File: config.mk
export PLATFORM = asap7
export DESIGN_NAME = fsm_rx
export DESIGN_NICKNAME = d
export VERILOG_FILES = /design/src/rtl/fsm_rx.sv
export SDC_FILE = /design/constraint.sdc
export NUM_CORES = 1
export LEC_CHECK = 0
export ABC_AREA = 1
export BUFFER_PORTS_ARGS = -buffer_cell BUFx2_ASAP7_75t_R
export CAP_MARGIN = 20
export CORE_AREA = 1.2 1.2 10.3 10.5
export CORNER = TC
export DETAILED_ROUTE_END_ITERATION = 10
export DIE_AREA = 0 0 11.5 11.7
export SLEW_MARGIN = 5
export SYNTH_ARGS = -nofsm -noshare
export SYNTH_HDL_FRONTEND = slang
export SYNTH_SLANG_ARGS = --single-unit
File: constraint.sdc
# times in ps, capacitances in fF
create_clock -name clk -period 256 [get_ports clk]
set_clock_uncertainty 20 [all_clocks]
set_input_delay 51.2 -clock clk [delete_from_list [all_inputs] [get_ports clk]]
set_output_delay 51.2 -clock clk [all_outputs]
set_load 5 [all_outputs]
File: src/rtl/fsm_rx.sv
// fsm_rx -- serial receiver for the one-bit-per-clock link driven by the `fsm`
// transmitter. It waits for a start bit, shifts in DATA_BITS data bits LSB
// first, then checks the stop bit. A good frame updates `data` and pulses
// `valid`. A bad frame pulses `frame_err` and bumps a saturating error count.
//
// Ports:
//   clk        system clock; every sample is taken on the rising edge
//   rst        asynchronous, active-low reset; clears all state immediately
//   rxd        serial line, synchronous to clk
//              (idle 0, start 1, data LSB first, stop 0)
//   data       last good received word; held until the next good frame
//   valid      one-cycle strobe: data was just updated by a good frame
//   frame_err  one-cycle strobe: the stop bit was sampled as 1
//   busy       high while a frame is in progress (DATA and STOP)
//   err_cnt    framing error count; saturates at 255
//   state_dbg  current FSM state, for debug and checker binding
//              (0 IDLE, 1 DATA, 2 STOP, 3 RESYNC)
//
// Strobe semantics: there is no ready/backpressure.
// - `valid` is high for exactly one cycle, and `data` is stable and meaningful
//   in that cycle (and after it, until the next good frame).
// - `frame_err` is high for exactly one cycle, and never together with `valid`.
// - A consumer that misses a strobe loses that event.
module fsm_rx #(
    parameter int DATA_BITS = 8
) (
    input  logic                 clk,
    input  logic                 rst,
    input  logic                 rxd,
    output logic [DATA_BITS-1:0] data,
    output logic                 valid,
    output logic                 frame_err,
    output logic                 busy,
    output logic [7:0]           err_cnt,
    output logic [1:0]           state_dbg
);

    localparam int CNT_W = (DATA_BITS > 1) ? $clog2(DATA_BITS) : 1;
    localparam logic [CNT_W-1:0] LAST_BIT = CNT_W'(DATA_BITS - 1);

    typedef enum logic [1:0] {
        IDLE   = 2'd0,
        DATA   = 2'd1,
        STOP   = 2'd2,
        RESYNC = 2'd3
    } state_t;

    state_t               state;
    logic [DATA_BITS-1:0] shreg;
    logic [CNT_W-1:0]     bit_cnt;

    assign state_dbg = state;

    always_ff @(posedge clk or negedge rst) begin
        if (!rst) begin
            state     <= IDLE;
            shreg     <= '0;
            bit_cnt   <= '0;
            data      <= '0;
            valid     <= 1'b0;
            frame_err <= 1'b0;
            busy      <= 1'b0;
            err_cnt   <= 8'd0;
        end else begin
            // Both strobes default low, so each one lasts exactly one cycle.
            valid     <= 1'b0;
            frame_err <= 1'b0;
            case (state)
                IDLE: begin
                    if (rxd) begin
                        bit_cnt <= '0;
                        busy    <= 1'b1;
                        state   <= DATA;
                    end
                end
                DATA: begin
                    shreg[bit_cnt] <= rxd;
                    bit_cnt        <= bit_cnt + CNT_W'(1);
                    if (bit_cnt == LAST_BIT) begin
                        state <= STOP;
                    end
                end
                STOP: begin
                    busy <= 1'b0;
                    if (!rxd) begin
                        data  <= shreg;
                        valid <= 1'b1;
                        state <= IDLE;
                    end else begin
                        frame_err <= 1'b1;
                        if (err_cnt != 8'hFF) begin
                            err_cnt <= err_cnt + 8'd1;
                        end
                        // A line stuck at 1 must not look like a fresh start
                        // bit, so wait here for it to return to idle.
                        state <= RESYNC;
                    end
                end
                RESYNC: begin
                    if (!rxd) begin
                        state <= IDLE;
                    end
                end
                default: state <= IDLE;
            endcase
        end
    end

endmodule

==> results.json <==
{
  "max_cap_violations": 0,
  "synth.distinct_cells": 28,
  "crit_path_end_kind": "flop",
  "vias": 1572,
  "synth_cells": 164,
  "r2r-start": "state_dbg[0]$_DFFE_PN0P_",
  "ys_seq_area_frac": 0.503,
  "die_h_um": 11.7,
  "syn_area_per_cell_um2": 0.147,
  "cts_buffer_depth": 2,
  "drive_above_1_share": 0.332,
  "hold_ws_ps": -0.768,
  "r2r_slack_ps": 5,
  "grt_max_degree": 33,
  "peakVddDrop_v": 0.00475,
  "worst_r2r_endpoint": "data[1]$_DFFE_PN0P_",
  "setup_viol": 0,
  "clock_latency_ps": 51,
  "path_max_fanout": 17,
  "finalCriticalPeriod_ps": 251,
  "htreeDepth": 2,
  "synthSimpleGateAreaFrac": 0.242,
  "start_util": 0.300,
  "gp_congestion": 0.510,
  "nFillCells": 434,
  "drc": 0,
  "fin_area_um2": 32.1,
  "regArea_um2": 12.1,
  "final_cells": 316,
  "slowest_delay_ps": 78,
  "detail_route.vias_per_cell": 4.97,
  "hpwlAfterDp_um": 290,
  "yosysWarnings": 1,
  "yosys.area_share.adder": 0,
  "dr.first_iter.drc_count": 25,
  "path_cells": "BUFx3 > NAND2x2 > NOR2x2 > NAND2x1 > OA21x2",
  "synth_top_area_frac": 0.503,
  "leakagePower_nw": 23.5,
  "grt_overflow_total": 0,
  "grtUsageTotal": 0.0363,
  "fin_crit_sh": 0.979,
  "cts_num_sinks": 32,
  "synth-compound-area-share": 0.134,
  "synth-xor-area-share": 0.0405,
  "hp-class": "in2async",
  "fmax_mhz": 3990,
  "antenna-diode-count": 0,
  "grt_pass1_wl_um": 635,
  "first_global_vias": 1474,
  "dp.cells": 290,
  "core_um2": 80.4,
  "p_per_area_nw_per_um2": 24400,
  "cts-buffers-inserted": 5,
  "cp_data_required_time_ps": 270,
  "netlist_area_um2": 24.1,
  "slew_violations": 0,
  "routedWlPerCell_um": 1.24,
  "hold_viol": 5,
  "root_buffer": "BUFx2",
  "num_rows": 33,
  "die_w_um": 11.5,
  "outcome": "finished with violations",
  "slowest_stage": "DFFASRHQNx1",
  "die_area_um2": 135,
  "path_class": "reg2reg",
  "io_buffers": 23,
  "worstMarginPinSlew_ps": 141,
  "worstPathArrival_ps": 265,
  "multi_input_area_um2": 10.1,
  "start_kind": "flop",
  "synth_top_area_cell": "DFFASRHQNx1",
  "synth_area_leaders": "DFFASRHQNx1, NAND2x1, NOR2x1, OAI21x1, INVx1",
  "drtPass1Iterations": 3,
  "synth_comb_area_leader": "simple AND/OR/NAND/NOR gates",
  "failed_checks": "negative hold slack",
  "clkSlewWorstSetupHoldPaths_ps": 31,
  "ant_nets": 0,
  "area_growth_pct": 33.2,
  "drt-total-wl_um": 391,
  "r2r_cells": 5,
  "cts_tree": "done",
  "nets": 252,
  "cts_hold_buf": 0,
  "ys_ff_latch": 32,
  "boundaryPins": 24,
  "placed_area_um2": 29.6,
  "slew_headroom": 0.558
}
==> sequential cells by signal, indices dropped and copies added, names as in the netlist <==
| signal | flops |
|---|---|
| bit_cnt | 3 |
| data | 8 |
| shreg | 8 |
| frame_err | 1 |
| busy | 1 |
| err_cnt | 8 |
| state_dbg | 2 |
| valid | 1 |
==> metrics by stage <==
step / worst slack [ps] / hold WS [ps] / setup TNS (ps) / total power [mW] / util
2_1_floorplan: 2.34 / 10.0 / 0 / 0.574 / -
3_3_place_gp: 8.05 / 39.0 / 0 / 0.653 / 0.368
3_5_place_dp: 7.03 / 39.0 / 0 / 0.654 / 0.368
4_1_cts: 0.240 / 2.00 / 0 / 0.763 / 0.385
5_1_grt: -0.238 / 1.32 / -0.456 / 0.817 / 0.399
6_report: 5.36 / -0.768 / 0 / 0.784 / 0.399
==> kinds of logic after synthesis <==
logic type      count (synthesis)
simple gates                   60
other cells                     1
flops                          32
xor+xnor                        6
buf+inv                        34
compound gates                 31
==> cell usage in the layout (no fill, tap or decap), types with 2 or more instances in the layout <==
cell,instances
AND2x2,2
AO21x1,11
AOI21x1,3
BUFx2,23
BUFx3,33
DFFASRHQNx1,32
INVx1,25
INVx3,2
NAND2x1,27
NAND2x2,2
NAND3x1,4
NOR2x1,15
NOR2x2,3
OA21x2,6
OAI21x1,10
OR4x1,3
TIEHIx1,32
XOR2x2,4
==> cell usage after synthesis <==
cell and count:
XOR2x2 4, INVx1 26, NOR2x2 2, AO22x1 1, NAND3x1 4, BUFx4f 2
NOR2x1 16, NAND2x2 2, XOR2x1 1, NAND2x1 27, OR2x2 1, XNOR2x2 1
AND4x1 1, OAI21x1 10, OA21x2 6, INVx5 1, INVx3 1, BUFx2 2
AND2x2 2, BUFx3 1, OR3x1 1, TIEHIx1 1, INVx6 1, DFFASRHQNx1 32
AND3x1 1, AO21x1 11, AOI21x1 3, OR4x1 3
==> area by class of cell <==
| type | instances | area share |
|---|---|---|
| repair buffers | 52 | 0.137 |
| flip-flops and latches | 32 | 0.378 |
| clock buffers | 7 | 0.0200 |
| inverters | 29 | 0.0450 |
| clock inverters | 1 | 0.00227 |
| well taps | 66 | 0.0600 |
| multi-input cells | 97 | 0.314 |
| tie cells | 32 | 0.0436 |
==> worst max-delay path by stage <==
stage | cells after the start | from | slack (ps) | endpoint
after floorplan | 6 | state_dbg[1]$_DFFE_PN0P_ | 2 | data[5]$_DFFE_PN0P_
after detailed placement | 5 | state_dbg[1]$_DFFE_PN0P_ | 7 | data[5]$_DFFE_PN0P_
after global placement | 5 | state_dbg[1]$_DFFE_PN0P_ | 8 | data[5]$_DFFE_PN0P_
after CTS | 2 | err_cnt[5]$_DFFE_PN0P_ | 0.2 | err_cnt[5]
after global routing | 5 | err_cnt[5]$_DFFE_PN0P_ | -0.2 | err_cnt[0]$_DFFE_PN0P_
final | 5 | state_dbg[0]$_DFFE_PN0P_ | 5 | data[1]$_DFFE_PN0P_
==> critical path: cells and delay by family (launching register included) <==
family	cells	cell delay, ps
compound gates	1	24
buf+inv	1	30
flops	1	78
simple gates	3	77
==> layer usage <==
metal | global-route usage | up-vias | routed length, um
M1 | - | 638 | -
M2 | 0.0776 | 872 | 161
M3 | 0.0692 | 41 | 188
M4 | 0.0129 | 21 | 19
M5 | 0.0193 | 0 | 22
M6 | 0 | 0 | 0
M7 | 0 | - | 0
==> what timing repair did <==
item,CTS,global route
endpoints found under the hold margin,0,0
endpoints found under the setup margin,6,15
pin swaps,0,1
resized for setup,4,7
setup buffers,7,11
==> power breakdown <==
| part | switching, mW | leakage, nW | internal (mW) |
|---|---|---|---|
| sequential | 0.0403 | 5.56 | 0.222 |
| combinational | 0.237 | 17.1 | 0.192 |
| clock | 0.0515 | 0.793 | 0.0416 |
| total | 0.329 | 23.5 | 0.455 |
No activity file was read; power rests on OpenSTA's default activity.
